`src/rtl/serial_uart_bridge_pkg.sv`:
```
// Shared types and helpers for the serial UART bridge.
// Line FSM states, data width and a counter-width helper.
package serial_uart_pkg;

  typedef enum logic [1:0] {
    IDLE,
    START,
    DATA,
    STOP
  } uart_state_t;

  localparam int DATA_BITS = 8;

  function automatic int clog2(input int n);
    int r;
    r = 0;
    while ((1 << r) < n) r++;
    return r;
  endfunction

endpackage

```
`src/rtl/serial_uart_bridge_if.sv`:
```
// Processor-facing serial port bundle.
// master = processor side, slave = bridge side.
interface serial_uart_bridge_if;

  logic [7:0] cpu_wdata_in;
  logic       cpu_wren_in;
  logic       cpu_rden_in;
  logic [7:0] cpu_rdata_out;
  logic       cpu_valid_out;
  logic       cpu_ready_out;

  modport master (
    output cpu_wdata_in,
    output cpu_wren_in,
    output cpu_rden_in,
    input  cpu_rdata_out,
    input  cpu_valid_out,
    input  cpu_ready_out
  );

  modport slave (
    input  cpu_wdata_in,
    input  cpu_wren_in,
    input  cpu_rden_in,
    output cpu_rdata_out,
    output cpu_valid_out,
    output cpu_ready_out
  );

endinterface

```
`src/rtl/serial_uart_bridge_fifo.sv`:
```
// Show-ahead byte FIFO, power-of-2 depth.
// Push while full is accepted only when a pop frees a slot on the same edge.
module byte_fifo
  import serial_uart_pkg::*;
#(
  parameter int DEPTH = 4
) (
  input  logic       clock,
  input  logic       reset,
  input  logic       push,
  input  logic       pop,
  input  logic [7:0] din,
  output logic [7:0] dout,
  output logic       full,
  output logic       empty
);

  localparam int AW = clog2(DEPTH);

  logic [7:0]    mem [DEPTH];
  logic [AW-1:0] wr_ptr;
  logic [AW-1:0] rd_ptr;
  logic [AW:0]   count;
  logic          do_push;
  logic          do_pop;

  assign empty   = (count == '0);
  assign full    = (count == (AW+1)'(DEPTH));
  assign do_pop  = pop && !empty;
  assign do_push = push && (!full || do_pop);
  assign dout    = empty ? 8'h00 : mem[rd_ptr];

  always_ff @(posedge clock) begin
    if (!reset) begin
      wr_ptr <= '0;
      rd_ptr <= '0;
      count  <= '0;
    end else begin
      if (do_push) begin
        mem[wr_ptr] <= din;
        wr_ptr      <= wr_ptr + 1'b1;
      end
      if (do_pop) rd_ptr <= rd_ptr + 1'b1;
      if (do_push && !do_pop)
        count <= count + 1'b1;
      else if (do_pop && !do_push)
        count <= count - 1'b1;
    end
  end

endmodule

```
`src/rtl/serial_uart_bridge.sv`:
```
// 8N1 UART bridge behind the processor serial port.
// TX and RX are independent, each buffered by a byte_fifo.
module serial_uart_bridge
  import serial_uart_pkg::*;
#(
  parameter int CLKS_PER_BIT = 16,
  parameter int TX_DEPTH     = 4,
  parameter int RX_DEPTH     = 4
) (
  input  logic                 clock,
  input  logic                 reset,
  serial_uart_bridge_if.slave  cpu,
  input  logic                 uart_rx_in,
  output logic                 uart_tx_out,
  output logic                 rx_overrun_out,
  output logic                 rx_frame_err_out
);

  localparam int CW = clog2(CLKS_PER_BIT);
  localparam int BW = clog2(DATA_BITS);

  localparam logic [CW-1:0] BIT_END  = CW'(CLKS_PER_BIT - 1);
  localparam logic [CW-1:0] HALF_END = CW'(CLKS_PER_BIT/2 - 1);
  localparam logic [BW-1:0] BIT_LAST = BW'(DATA_BITS - 1);

  // ---------------- TX ----------------
  uart_state_t          tx_state, tx_state_nx;
  logic [CW-1:0]        tx_cnt, tx_cnt_nx;
  logic [BW-1:0]        tx_bit, tx_bit_nx;
  logic [DATA_BITS-1:0] tx_shift, tx_shift_nx;
  logic                 tx_pop;
  logic                 tx_full;
  logic                 tx_empty;
  logic [7:0]           tx_head;

  byte_fifo #(.DEPTH(TX_DEPTH)) u_tx_fifo (
    .clock (clock),
    .reset (reset),
    .push  (cpu.cpu_wren_in && !tx_full),
    .pop   (tx_pop),
    .din   (cpu.cpu_wdata_in),
    .dout  (tx_head),
    .full  (tx_full),
    .empty (tx_empty)
  );

  assign cpu.cpu_ready_out = !tx_full;

  always_ff @(posedge clock) begin
    if (!reset) begin
      tx_state <= IDLE;
      tx_cnt   <= '0;
      tx_bit   <= '0;
      tx_shift <= '0;
    end else begin
      tx_state <= tx_state_nx;
      tx_cnt   <= tx_cnt_nx;
      tx_bit   <= tx_bit_nx;
      tx_shift <= tx_shift_nx;
    end
  end

  always_comb begin
    tx_state_nx = tx_state;
    tx_cnt_nx   = tx_cnt;
    tx_bit_nx   = tx_bit;
    tx_shift_nx = tx_shift;
    tx_pop      = 1'b0;
    unique case (tx_state)
      IDLE: begin
        if (!tx_empty) begin
          tx_pop      = 1'b1;
          tx_shift_nx = tx_head;
          tx_cnt_nx   = '0;
          tx_state_nx = START;
        end
      end
      START: begin
        if (tx_cnt == BIT_END) begin
          tx_cnt_nx   = '0;
          tx_bit_nx   = '0;
          tx_state_nx = DATA;
        end else begin
          tx_cnt_nx = tx_cnt + 1'b1;
        end
      end
      DATA: begin
        if (tx_cnt == BIT_END) begin
          tx_cnt_nx   = '0;
          tx_shift_nx = tx_shift >> 1;
          if (tx_bit == BIT_LAST)
            tx_state_nx = STOP;
          else
            tx_bit_nx = tx_bit + 1'b1;
        end else begin
          tx_cnt_nx = tx_cnt + 1'b1;
        end
      end
      STOP: begin
        if (tx_cnt == BIT_END) begin
          tx_cnt_nx = '0;
          // Chain straight into the next frame when data is waiting.
          if (!tx_empty) begin
            tx_pop      = 1'b1;
            tx_shift_nx = tx_head;
            tx_state_nx = START;
          end else begin
            tx_state_nx = IDLE;
          end
        end else begin
          tx_cnt_nx = tx_cnt + 1'b1;
        end
      end
      default: tx_state_nx = IDLE;
    endcase
  end

  always_comb begin
    uart_tx_out = 1'b1;
    unique case (tx_state)
      START:   uart_tx_out = 1'b0;
      DATA:    uart_tx_out = tx_shift[0];
      default: uart_tx_out = 1'b1;
    endcase
  end

  // ---------------- RX ----------------
  logic [1:0]           rx_sync;
  logic                 rx_s;
  uart_state_t          rx_state, rx_state_nx;
  logic [CW-1:0]        rx_cnt, rx_cnt_nx;
  logic [BW-1:0]        rx_bit, rx_bit_nx;
  logic [DATA_BITS-1:0] rx_shift, rx_shift_nx;
  logic                 rx_push;
  logic                 rx_pop;
  logic                 rx_full;
  logic                 rx_empty;
  logic                 rx_ovr_set;
  logic                 rx_err_set;

  assign rx_s   = rx_sync[1];
  assign rx_pop = cpu.cpu_rden_in && !rx_empty;

  byte_fifo #(.DEPTH(RX_DEPTH)) u_rx_fifo (
    .clock (clock),
    .reset (reset),
    .push  (rx_push),
    .pop   (rx_pop),
    .din   (rx_shift),
    .dout  (cpu.cpu_rdata_out),
    .full  (rx_full),
    .empty (rx_empty)
  );

  assign cpu.cpu_valid_out = !rx_empty;

  always_ff @(posedge clock) begin
    if (!reset) begin
      rx_sync          <= 2'b11;
      rx_state         <= IDLE;
      rx_cnt           <= '0;
      rx_bit           <= '0;
      rx_shift         <= '0;
      rx_overrun_out   <= 1'b0;
      rx_frame_err_out <= 1'b0;
    end else begin
      rx_sync          <= {rx_sync[0], uart_rx_in};
      rx_state         <= rx_state_nx;
      rx_cnt           <= rx_cnt_nx;
      rx_bit           <= rx_bit_nx;
      rx_shift         <= rx_shift_nx;
      rx_overrun_out   <= rx_overrun_out | rx_ovr_set;
      rx_frame_err_out <= rx_err_set;
    end
  end

  always_comb begin
    rx_state_nx = rx_state;
    rx_cnt_nx   = rx_cnt;
    rx_bit_nx   = rx_bit;
    rx_shift_nx = rx_shift;
    rx_push     = 1'b0;
    rx_ovr_set  = 1'b0;
    rx_err_set  = 1'b0;
    unique case (rx_state)
      IDLE: begin
        if (!rx_s) begin
          rx_cnt_nx   = '0;
          rx_state_nx = START;
        end
      end
      START: begin
        // Mid-start re-check rejects short line glitches.
        if (rx_cnt == HALF_END) begin
          rx_cnt_nx   = '0;
          rx_bit_nx   = '0;
          rx_state_nx = rx_s ? IDLE : DATA;
        end else begin
          rx_cnt_nx = rx_cnt + 1'b1;
        end
      end
      DATA: begin
        if (rx_cnt == BIT_END) begin
          rx_cnt_nx   = '0;
          rx_shift_nx = {rx_s, rx_shift[DATA_BITS-1:1]};
          if (rx_bit == BIT_LAST)
            rx_state_nx = STOP;
          else
            rx_bit_nx = rx_bit + 1'b1;
        end else begin
          rx_cnt_nx = rx_cnt + 1'b1;
        end
      end
      STOP: begin
        if (rx_cnt == BIT_END) begin
          rx_cnt_nx   = '0;
          rx_state_nx = IDLE;
          if (!rx_s)
            rx_err_set = 1'b1;
          else if (rx_full && !rx_pop)
            rx_ovr_set = 1'b1;
          else
            rx_push = 1'b1;
        end else begin
          rx_cnt_nx = rx_cnt + 1'b1;
        end
      end
      default: rx_state_nx = IDLE;
    endcase
  end

endmodule

```
`src/flat_wrapper.sv`:
```
// flat-port wrapper written by rule: the top's interface ports become plain ports
module serial_uart_bridge_flat import serial_uart_pkg::*;
#(
  parameter int CLKS_PER_BIT = 16,
  parameter int TX_DEPTH     = 4,
  parameter int RX_DEPTH     = 4
)
  (clock, reset, uart_rx_in, uart_tx_out, rx_overrun_out, rx_frame_err_out, cpu_cpu_wdata_in, cpu_cpu_wren_in, cpu_cpu_rden_in, cpu_cpu_rdata_out, cpu_cpu_valid_out, cpu_cpu_ready_out);
  serial_uart_bridge_if cpu_i ();
  input  logic clock;
  input  logic reset;
  input  logic uart_rx_in;
  output logic uart_tx_out;
  output logic rx_overrun_out;
  output logic rx_frame_err_out;
  input wire logic [$bits(cpu_i.cpu_wdata_in)-1:0] cpu_cpu_wdata_in;
  input wire logic [$bits(cpu_i.cpu_wren_in)-1:0] cpu_cpu_wren_in;
  input wire logic [$bits(cpu_i.cpu_rden_in)-1:0] cpu_cpu_rden_in;
  output wire logic [$bits(cpu_i.cpu_rdata_out)-1:0] cpu_cpu_rdata_out;
  output wire logic [$bits(cpu_i.cpu_valid_out)-1:0] cpu_cpu_valid_out;
  output wire logic [$bits(cpu_i.cpu_ready_out)-1:0] cpu_cpu_ready_out;
  assign cpu_i.cpu_wdata_in = cpu_cpu_wdata_in;
  assign cpu_i.cpu_wren_in = cpu_cpu_wren_in;
  assign cpu_i.cpu_rden_in = cpu_cpu_rden_in;
  assign cpu_cpu_rdata_out = cpu_i.cpu_rdata_out;
  assign cpu_cpu_valid_out = cpu_i.cpu_valid_out;
  assign cpu_cpu_ready_out = cpu_i.cpu_ready_out;
  serial_uart_bridge #(.CLKS_PER_BIT(CLKS_PER_BIT), .TX_DEPTH(TX_DEPTH), .RX_DEPTH(RX_DEPTH)) u_core (.clock(clock), .reset(reset), .cpu(cpu_i), .uart_rx_in(uart_rx_in), .uart_tx_out(uart_tx_out), .rx_overrun_out(rx_overrun_out), .rx_frame_err_out(rx_frame_err_out));
endmodule
```
`config.mk`:
```
export PLATFORM = asap7
export DESIGN_NAME = serial_uart_bridge_flat
export DESIGN_NICKNAME = d
export VERILOG_FILES = /design/src/rtl/serial_uart_bridge_pkg.sv /design/src/rtl/serial_uart_bridge_if.sv /design/src/rtl/serial_uart_bridge_fifo.sv /design/src/rtl/serial_uart_bridge.sv /design/src/flat_wrapper.sv
export SDC_FILE = /design/constraint.sdc
export NUM_CORES = 1
export LEC_CHECK = 0
export ABC_AREA = 0
export BUFFER_PORTS_ARGS = -buffer_cell BUFx3_ASAP7_75t_R
export CAP_MARGIN = 5
export CORE_MARGIN = 1
export CORE_UTILIZATION = 36
export CORNER = BC
export CTS_CLUSTER_SIZE = 25
export DETAILED_ROUTE_END_ITERATION = 10
export MAX_ROUTING_LAYER = M5
export PLACE_DENSITY = 0.6
export SETUP_SLACK_MARGIN = 5.0
export SLEW_MARGIN = 20
export SYNTH_ARGS = -nofsm -noshare
export SYNTH_HDL_FRONTEND = slang
export SYNTH_SLANG_ARGS = --single-unit
```
`constraint.sdc`:
```
# times in ps, capacitances in fF
create_clock -name clock -period 285 [get_ports clock]
set_input_delay 28.5 -clock clock [delete_from_list [all_inputs] [get_ports clock]]
set_output_delay 28.5 -clock clock [all_outputs]
set_load 1 [all_outputs]
```
==> results of run 1 <==
-- worst max-delay path: cells and delay by family (launching register included) --
family,cells,cell delay (ps)
flip-flops,1,56
AND/OR/NAND/NOR,4,156
AO/OA/AOI/OAI,1,18
-- metal layers --
| layer | global-route usage [%] | share of wire (%) | vias up |
|---|---|---|---|
| M2 | 14.8 | 45 | 3011 |
| M7 | - | 0 | - |
| M4 | 1.97 | 5.9 | 29 |
| M6 | - | 0 | 0 |
| M5 | 1.62 | 1.6 | 0 |
| M3 | 11.8 | 47 | 209 |
| M1 | - | - | 2280 |
-- what timing repair did --
| item | in CTS | in global routing |
|---|---|---|
| endpoints found under the hold margin | 43 | 0 |
| setup buffers | 0 | 0 |
| hold buffers | 20 | 0 |
| gates resized for setup | 0 | 0 |
-- layout make-up --
class / count / area [sq um]
flip-flops and latches: 120 / 35.0
clock buffers: 22 / 5.15
inverters: 73 / 3.19
well taps: 112 / 3.27
repair buffers: 53 / 4.40
fillers: 1082 / 137
clock inverters: 10 / 1.08
multi-input cells: 423 / 42.1
-- kinds of logic (layout without fill, tap and decap cells) --
logic type                count (synthesis)  in the layout  share of synthesized area, %
buffers and inverters                   117            158                          8.99
and+or+nand+nor                         230            230                          24.8
xor gates and xnor gates                  9              9                          1.70
AOI/OAI and AO/OA                       184            184                          23.2
DFF                                     120            120                          41.3
-- placed cells by master, fill, tap and decap left out, types with 3 or more instances in the layout --
| cell type | netlist | final |
|---|---|---|
| NOR3x1 | 3 | 3 |
| AND5x1 | 3 | 3 |
| DFFHQNx1 | 120 | 120 |
| INVx3 | 0 | 6 |
| OA21x2 | 70 | 70 |
| AOI21x1 | 7 | 7 |
| OAI21x1 | 8 | 8 |
| OA211x2 | 53 | 53 |
| AND2x2 | 15 | 15 |
| BUFx10 | 0 | 16 |
| OR2x2 | 10 | 10 |
| NOR2x1 | 35 | 35 |
| BUFx24 | 0 | 3 |
| AO21x1 | 40 | 40 |
| AND4x1 | 8 | 8 |
| OR5x1 | 6 | 6 |
| INVx1 | 73 | 73 |
| OR3x1 | 23 | 23 |
| BUFx2 | 29 | 20 |
| AND3x1 | 20 | 20 |
| NAND2x1 | 97 | 97 |
| OR4x1 | 6 | 6 |
| BUFx3 | 6 | 32 |
| XNOR2x2 | 7 | 7 |
-- power by group through the flow --
stage               clock network (uW)  logic [uW]  registers (uW)
floorplan                            0         536             898
global placement                     0         571             926
detailed placement                   0         576             928
CTS                                846         585             908
global route                       868         612             915
finish                             836         584             908
-- metrics by stage --
stage	hold slack [ps]	total power, uW
global placement	31.0	1500
floorplan	30.4	1430
global route	2.87	2390
finish	4.73	2330
CTS	2.26	2340
detailed placement	30.8	1500
-- flip-flops by register name (all words and copies together) (netlist names), 4 cells and up, named ones only --
signal,flops
u_core.u_rx_fifo.mem,32
u_core.u_tx_fifo.mem,32
u_core.rx_shift,8
u_core.tx_shift,8
u_core.rx_cnt,4
u_core.tx_cnt,4
-- how the worst max path moves through the flow --
stage | endpoint | cells past startpoint
floorplan | u_core.u_rx_fifo.mem[1][6] | 7
global placement | u_core.u_rx_fifo.mem[1][5] | 5
detailed placement | u_core.u_rx_fifo.mem[3][0] | 5
CTS | u_core.u_rx_fifo.mem[3][0] | 5
global route | u_core.u_rx_fifo.mem[3][0] | 5
finish | u_core.u_rx_fifo.mem[3][0] | 5
==> flow_metrics.py, run 1 <==
metrics = {
    "routing": {
        "wl_m2_microns": 668,
        "postRouteAntennaNets": 0,
        "wirelength_microns": 1470,
        "m4_length_microns": 86,
        "num_vias": 5529,
        "vias_per_cell": 6.80,
        "drtIter0Drc": 154,
        "drt_pass1_iterations": 5,
        "m3_wirelength_microns": 690,
        "wire_per_inst_microns": 1.81,
        "drc": 0,
    },
    "place": {
        "placed_cells": 761,
        "numPortBuffers": 25,
        "place_hpwl_microns": 989,
        "gp_congestion": 0.586,
        "place_area_sq_um": 86.5,
        "dp_slack_ps": 40.3,
    },
    "yosys": {
        "synth_top_area_share_pct": 41.3,
        "synthCells": 660,
        "synth_seq_area_share_pct": 41.3,
        "ys_top_cells_by_area": "DFFHQNx1, NAND2x1, OA21x2",
        "syn_nets": 673,
        "synth_area_sq_um": 84.7,
        "ys_top_cells_by_count": "DFFHQNx1, NAND2x1, INVx1, OA21x2, OA211x2",
        "yosys_register_bits": 120,
        "avgSynthCellArea_sq_um": 0.128,
        "async_flop_share_pct": 0,
        "yosysWarningCount": 1,
        "synth_flop_cell": "DFFHQNx1",
        "yosys.area.top_type": "DFFHQNx1",
        "netlist-cell-type-count": 31,
        "synth_most_common_cell": "DFFHQNx1",
    },
    "critical_path": {
        "reg2reg_to": "u_core.u_rx_fifo.mem[3][0]",
        "crit_required_ps": 338,
        "r2r_start": "u_core.rx_state[0]",
        "critPathSlowestCell": "OR5x1",
        "cpPeakStageDelay_ps": 72,
        "cp.arrival_ps": 299,
        "rr_worst_depth": 5,
        "critPathLaunch": "u_core.rx_state[0]",
        "r2r_setup_slack_ps": 38,
        "worstPathMaxFanout": 16,
        "path_cells": "OR4x1 > OR2x2 > OR5x1 > NAND2x1 > OA21x2",
        "crit_type": "reg -> reg",
        "critPathLaunchType": "flip-flop",
        "critPathCaptureType": "flip-flop",
    },
    "global_route": {
        "grtUsageTotal_pct": 8.03,
        "grt_overflow": 0,
        "grt_pass1_wl_microns": 2430,
        "grt_max_degree": 33,
        "grt_pass1_vias": 5205,
    },
    "timing": {
        "finalHoldViolations": 0,
        "setup_tns_ps": 0,
        "fin_ws_ps": 38.4,
        "grt_setup_unrepaired": "false",
        "fmax_mhz": 4050,
        "period_needed_ps": 247,
        "maxSlewViolCount": 0,
        "worstMarginPinSlew_ps": 108,
        "clock_skew_ps": 3.64,
        "setup_violations": 0,
        "slew_headroom_pct": 66.1,
        "fin_crit_sh_pct": 86.5,
    },
    "power_and_ir_drop": {
        "p_leak_uw": 0.0632,
        "p_sw_share_pct": 27.5,
        "ir_worst_vdd_mv": 6.95,
        "p_per_area_nw_per_um2": 24700,
        "combPwrFrac_pct": 25.1,
        "p_int_uw": 1690,
        "p_switching_uw": 641,
        "seqPwrFrac_pct": 39.0,
        "power_frac_clock_pct": 35.9,
    },
    "cts": {
        "cts.path.max_buffers": 2,
        "clock_sinks": 120,
        "path_clk_slew_ps": 12,
        "cts_tree": "built",
        "clock-root-buffer": "BUFx4",
        "clk_latency_ps": 61,
        "htree_levels": 4,
        "numCtsBuffers": 17,
    },
    "cells_and_area": {
        "final_cell_count_no_fill": 813,
        "syn_to_final_growth_pct": 11.2,
        "final_area_sq_um": 94.2,
        "antennaDiodeCount": 0,
        "nets": 701,
        "drive_above_1_share_pct": 35.0,
        "fin_util_pct": 40.8,
    },
    "worst_hold_path": {
        "hold_depth": 4,
        "hold_path_startpoint": "uart_rx_in",
        "hold_end": "u_core.rx_sync[0]",
        "hp-class": "in -> reg",
    },
    "floorplan": {
        "die_x_microns": 17.3,
        "core_area_sq_um": 231,
        "dieArea_sq_um": 301,
        "ios": 26,
        "initial_utilization_pct": 36.7,
        "rows": 56,
        "die_h_microns": 17.3,
    },
    "run": {
        "max_cap_violations": 0,
    },
    "outcome": {
        "status": "completed",
    },
}
Note: power is estimated with default switching activity, not from simulation.
==> run 2: changes to the inputs <==
--- a/config.mk
+++ b/config.mk
@@ -14,4 +14,5 @@
 export CTS_CLUSTER_SIZE = 25
 export DETAILED_ROUTE_END_ITERATION = 10
+export GPL_TIMING_DRIVEN = 0
 export MAX_ROUTING_LAYER = M5
 export PLACE_DENSITY = 0.6
--- a/constraint.sdc
+++ b/constraint.sdc
@@ -3,3 +3,3 @@
 set_input_delay 28.5 -clock clock [delete_from_list [all_inputs] [get_ports clock]]
 set_output_delay 28.5 -clock clock [all_outputs]
-set_load 1 [all_outputs]
+set_load 2 [all_outputs]
==> run 2 against run 1 <==
Utilization up 1.7 points. Clock power up 3.7%. Combinational power up 8.6%. Global-route usage up 0.47 points. Final cell count up 3.9%. Register-to-register slack better by 24 ps. Clock-buffer cell count down 1. Die area unchanged. Setup slack better by 1.8 ps. Design area up 4.2%. Sequential power down 2.4%. Highest routed layer unchanged.
==> flow_metrics.py, run 2 (synthesis results as in run 1) <==
metrics = {
    "outcome": {
        "status": "completed",
    },
    "routing": {
        "drc": 0,
        "vias_per_cell": 6.76,
        "num_vias": 5710,
        "m3_wirelength_microns": 734,
        "drtIter0Drc": 102,
        "postRouteAntennaNets": 0,
        "m4_length_microns": 82,
        "wire_per_inst_microns": 1.83,
        "wl_m2_microns": 696,
        "drt_pass1_iterations": 4,
        "wirelength_microns": 1540,
    },
    "cts": {
        "clock-root-buffer": "BUFx4",
        "clock_sinks": 120,
        "htree_levels": 4,
        "path_clk_slew_ps": 12,
        "cts_tree": "built",
        "numCtsBuffers": 17,
        "cts.path.max_buffers": 2,
        "clk_latency_ps": 62,
        "cts_setup_buffers": 0,
    },
    "power_and_ir_drop": {
        "p_sw_share_pct": 28.4,
        "p_switching_uw": 677,
        "seqPwrFrac_pct": 37.1,
        "p_leak_uw": 0.0692,
        "ir_worst_vdd_mv": 5.69,
        "combPwrFrac_pct": 26.6,
        "p_int_uw": 1710,
        "power_frac_clock_pct": 36.3,
        "p_per_area_nw_per_um2": 24300,
    },
    "critical_path": {
        "crit_required_ps": 257,
        "worstPathMaxFanout": 10,
        "critPathCaptureType": "output pin",
        "critPathLaunchType": "flip-flop",
        "rr_worst_depth": 7,
        "cp.arrival_ps": 216,
        "crit_type": "reg -> out",
        "r2r_setup_slack_ps": 62,
        "reg2reg_to": "u_core.u_rx_fifo.mem[3][5]",
        "r2r_start": "u_core.rx_cnt[2]",
    },
    "global_route": {
        "grt_pass1_vias": 5413,
        "grt_max_degree": 17,
        "grt_pass1_wl_microns": 2570,
        "grtUsageTotal_pct": 8.50,
        "grt_overflow": 0,
    },
    "worst_hold_path": {
        "hp-class": "in -> reg",
        "hold_depth": 4,
        "hold_end": "u_core.rx_sync[0]",
        "hold_path_startpoint": "uart_rx_in",
    },
    "timing": {
        "grt_setup_unrepaired": "false",
        "fin_crit_sh_pct": 85.9,
        "finalHoldViolations": 0,
        "worstMarginPinSlew_ps": 89.6,
        "fmax_mhz": 4080,
        "clock_skew_ps": 3.87,
        "maxSlewViolCount": 0,
        "period_needed_ps": 245,
        "setup_violations": 0,
        "slew_headroom_pct": 72.0,
        "setup_tns_ps": 0,
    },
    "cells_and_area": {
        "top_regs": "u_core.u_rx_fifo.mem x32, u_core.u_tx_fifo.mem x32",
        "nets": 733,
        "antennaDiodeCount": 0,
        "final_cell_mix": "DFFHQNx1, NAND2x1, INVx1",
        "fin_util_pct": 42.5,
        "syn_to_final_growth_pct": 15.9,
        "drive_above_1_share_pct": 37.8,
        "final_common_cell": "DFFHQNx1",
        "num-fill-cells": 1091,
    },
    "floorplan": {
        "dieArea_sq_um": 301,
        "initial_utilization_pct": 36.7,
        "rows": 56,
        "ios": 26,
        "die_h_microns": 17.3,
        "die_x_microns": 17.3,
        "core_area_sq_um": 231,
    },
    "run": {
        "max_cap_violations": 0,
    },
    "place": {
        "gp_congestion": 0.595,
        "place_hpwl_microns": 1090,
        "numPortBuffers": 23,
    },
}
run 2: cell types whose count changed in the layout (fill, tap and decap cells not counted):
cell,before,now
BUFx6f,1,5
BUFx3,32,29
BUFx12f,0,4
CKINVDCx6p67,0,1
CKINVDCx5p33,1,2
BUFx12,2,0
BUFx24,3,4
INVx5,2,4
INVx3,6,3
BUFx2,20,47
run 2: worst max-delay path by stage:
stage,startpoint,endpoint,depth (start not counted)
2_1_floorplan,u_core.rx_cnt[2],u_core.u_rx_fifo.mem[1][6],7
3_3_place_gp,u_core.rx_cnt[2],u_core.u_rx_fifo.mem[3][5],7
3_5_place_dp,u_core.rx_cnt[2],u_core.u_rx_fifo.mem[1][6],7
4_1_cts,flip-flop,cpu_cpu_rdata_out[6],5
5_1_grt,flip-flop,cpu_cpu_rdata_out[6],5
6_report,flip-flop,cpu_cpu_rdata_out[4],5
run 2: worst max-delay path, stage by stage, from the launching register on:
cell	delay, ps
DFFHQNx1	50
BUFx2	35
NAND2x1	8
OA211x2	27
OA21x2	17
BUFx3	13
run 2: per-stage QoR:
stage	total power (uW)	cell area, sq um	hold slack [ps]	setup slack, ps	std cells
floorplan	1440	84.7	30.4	75.2	660
global placement	1530	90.0	30.7	62.0	795
detailed placement	1540	90.0	30.7	62.9	795
CTS	2400	98.1	3.14	39.7	845
global route	2450	98.1	2.32	31.5	845
finish	2390	98.1	4.55	40.1	845
run 2: repair_timing:
action / CTS / global route
endpoints found under the hold margin: 33 / 0
resized for setup: 0 / 0
endpoints found under the setup margin: 0 / 0
hold buffers: 18 / 0
run 2: power by group through the flow:
stage / Clock (uW) / Sequential [uW] / Combinational (uW)
2_1_floorplan: 0 / 898 / 544
3_3_place_gp: 0 / 906 / 623
3_5_place_dp: 0 / 906 / 630
4_1_cts: 875 / 886 / 638
5_1_grt: 900 / 891 / 664
6_report: 867 / 886 / 634
run 2: layer usage:
layer,track usage (%),part of all wire [%],up-vias
M3,12.7,48,202
M6,-,0,0
M2,15.6,45,3130
M4,1.87,5.3,34
M1,-,-,2344
M7,-,0,-
M5,1.77,1.9,0
run 2: layout make-up:
class,instances,area [sq um],area share [%]
multi-input combinational,423,42.1,42.9
sequential,120,35.0,35.7
clock buffer,21,5.12,5.21
buffer,44,4.42,4.50
timing repair buffer,41,3.32,3.39
tap,112,3.27,3.33
inverter,73,3.19,3.25
clock inverter,11,1.74,1.77
==> run 3: changes to the inputs <==
- PLACE_DENSITY: 0.6 -> 0.62
- REMOVE_ABC_BUFFERS: not set -> 1
==> run 3 against run 2 <==
Via count shrank 6.3%. Register-to-register slack worse by 31 ps. Design area down 4.8%. Clock skew grew 1.3 ps. Flip-flop and latch count is the same. Sequential share of layout area increased by 1.8 points. Wire length is 11% lower. Clock power shrank 1%. Worst hold slack worse by 1.8 ps. Combinational power decreased by 9.5%. Utilization down 2.0 points. Largest cell class unchanged. Highest routed layer unchanged.
==> flow_metrics.py, run 3 (synthesis results as in run 1) <==
metrics = {
    "place": {
        "place_hpwl_microns": 897,
        "placed_cells": 753,
        "gp_congestion": 0.573,
        "numPortBuffers": 25,
        "place_area_sq_um": 85.7,
        "dp_slack_ps": 17.8,
    },
    "cts": {
        "cts_tree": "built",
        "cts.path.max_buffers": 2,
        "clock_sinks": 120,
        "htree_levels": 4,
        "cts_setup_buffers": 0,
        "clk_latency_ps": 62,
        "numCtsBuffers": 17,
        "path_clk_slew_ps": 11,
        "clock-root-buffer": "BUFx4",
    },
    "floorplan": {
        "ios": 26,
        "die_h_microns": 17.3,
        "core_area_sq_um": 231,
        "dieArea_sq_um": 301,
        "initial_utilization_pct": 36.7,
        "rows": 56,
        "die_x_microns": 17.3,
    },
    "cells_and_area": {
        "syn_to_final_growth_pct": 10.3,
        "final_cell_count_no_fill": 803,
        "final_cell_mix": "DFFHQNx1, NAND2x1, INVx1",
        "final_common_cell": "DFFHQNx1",
        "top_regs": "u_core.u_rx_fifo.mem x32, u_core.u_tx_fifo.mem x32",
        "drive_above_1_share_pct": 34.2,
        "final_area_sq_um": 93.4,
        "regArea_sq_um": 35.0,
        "multi_input_area_sq_um": 42.1,
        "nets": 691,
        "antennaDiodeCount": 0,
        "num-fill-cells": 1089,
    },
    "routing": {
        "wire_per_inst_microns": 1.70,
        "drt_pass1_iterations": 4,
        "postRouteAntennaNets": 0,
        "vias_per_cell": 6.66,
        "num_vias": 5351,
        "drtIter0Drc": 93,
        "drc": 0,
        "wirelength_microns": 1370,
    },
    "critical_path": {
        "critPathLaunchType": "flip-flop",
        "worstPathMaxFanout": 32,
        "r2r_setup_slack_ps": 32,
        "crit_required_ps": 257,
        "crit_type": "reg -> out",
        "cp.arrival_ps": 227,
        "critPathCaptureType": "output pin",
    },
    "power_and_ir_drop": {
        "ir_worst_vdd_mv": 7.13,
        "p_leak_uw": 0.0623,
        "p_per_area_nw_per_um2": 25100,
        "finalPower_uw": 2350,
    },
    "timing": {
        "finalHoldViolations": 0,
        "grt_setup_unrepaired": "false",
        "period_needed_ps": 256,
        "fmax_mhz": 3910,
        "fin_ws_ps": 29.2,
        "fin_crit_sh_pct": 89.8,
        "setup_violations": 0,
        "maxSlewViolCount": 0,
        "setup_tns_ps": 0,
        "slew_headroom_pct": 38.0,
        "worstMarginPinSlew_ps": 199,
        "clock_skew_ps": 5.15,
    },
    "global_route": {
        "grt_overflow": 0,
        "grt_pass1_vias": 5147,
        "grt_max_degree": 54,
        "grtUsageTotal_pct": 7.35,
        "grt_pass1_wl_microns": 2260,
    },
    "worst_hold_path": {
        "hp-class": "in -> reg",
    },
    "run": {
        "max_cap_violations": 0,
    },
    "outcome": {
        "status": "completed",
    },
}
-- run 3: path summary, 6_finish.rpt --
check	endpoint	start	depth (start not counted)
worst max register to register	u_core.u_rx_fifo.mem[0][4]	u_core.rx_state[1]	5
worst max-delay path	cpu_cpu_rdata_out[0]	flip-flop	3
worst min-delay path	u_core.u_rx_fifo.count[2]	cpu_cpu_rden_in	4
worst min register to register	u_core.rx_sync[1]	u_core.rx_sync[0]	1
-- run 3: critical path, cell delays in order, from the launching register on --
cell and delay [ps]:
DFFHQNx2 82, OA211x2 42, OA21x2 17, BUFx3 14
-- run 3: through the flow --
step / util, % / hold WS, ps
floorplan: - / 23.3
global placement: 37.1 / 30.7
detailed placement: 37.1 / 31.0
CTS: 40.4 / 1.32
global route: 40.4 / 0.151
finish: 40.4 / 2.72
-- run 3: area by class of cell --
type | count | share of cell area [%]
multi-input combinational | 423 | 45.1
sequential | 120 | 37.5
clock buffer | 24 | 5.76
timing repair buffer | 43 | 3.75
tap | 112 | 3.50
inverter | 73 | 3.42
clock inverter | 8 | 1.06
-- run 3: power breakdown --
part           internal [uW]  total [uW]  switching (uW)
combinational            336         574             238
clock                    555         855             300
sequential               812         920             108
total                   1700        2350             646
-- run 3: timing repair --
item	4_1_cts	5_1_grt
setup endpoints to repair	8	0
hold endpoints to repair	33	0
hold buffers	18	0
resized for setup	1	0
-- run 3: metal layers --
metal / part of all wire (%) / routed length (microns) / up-vias / GRT usage, %
M1: - / - / 2260 / -
M2: 42 / 577 / 2921 / 12.4
M3: 51 / 692 / 143 / 11.7
M4: 5.1 / 70 / 27 / 1.83
M5: 2.0 / 28 / 0 / 1.64
M6: 0 / 0 / 0 / -
M7: 0 / 0 / - / -
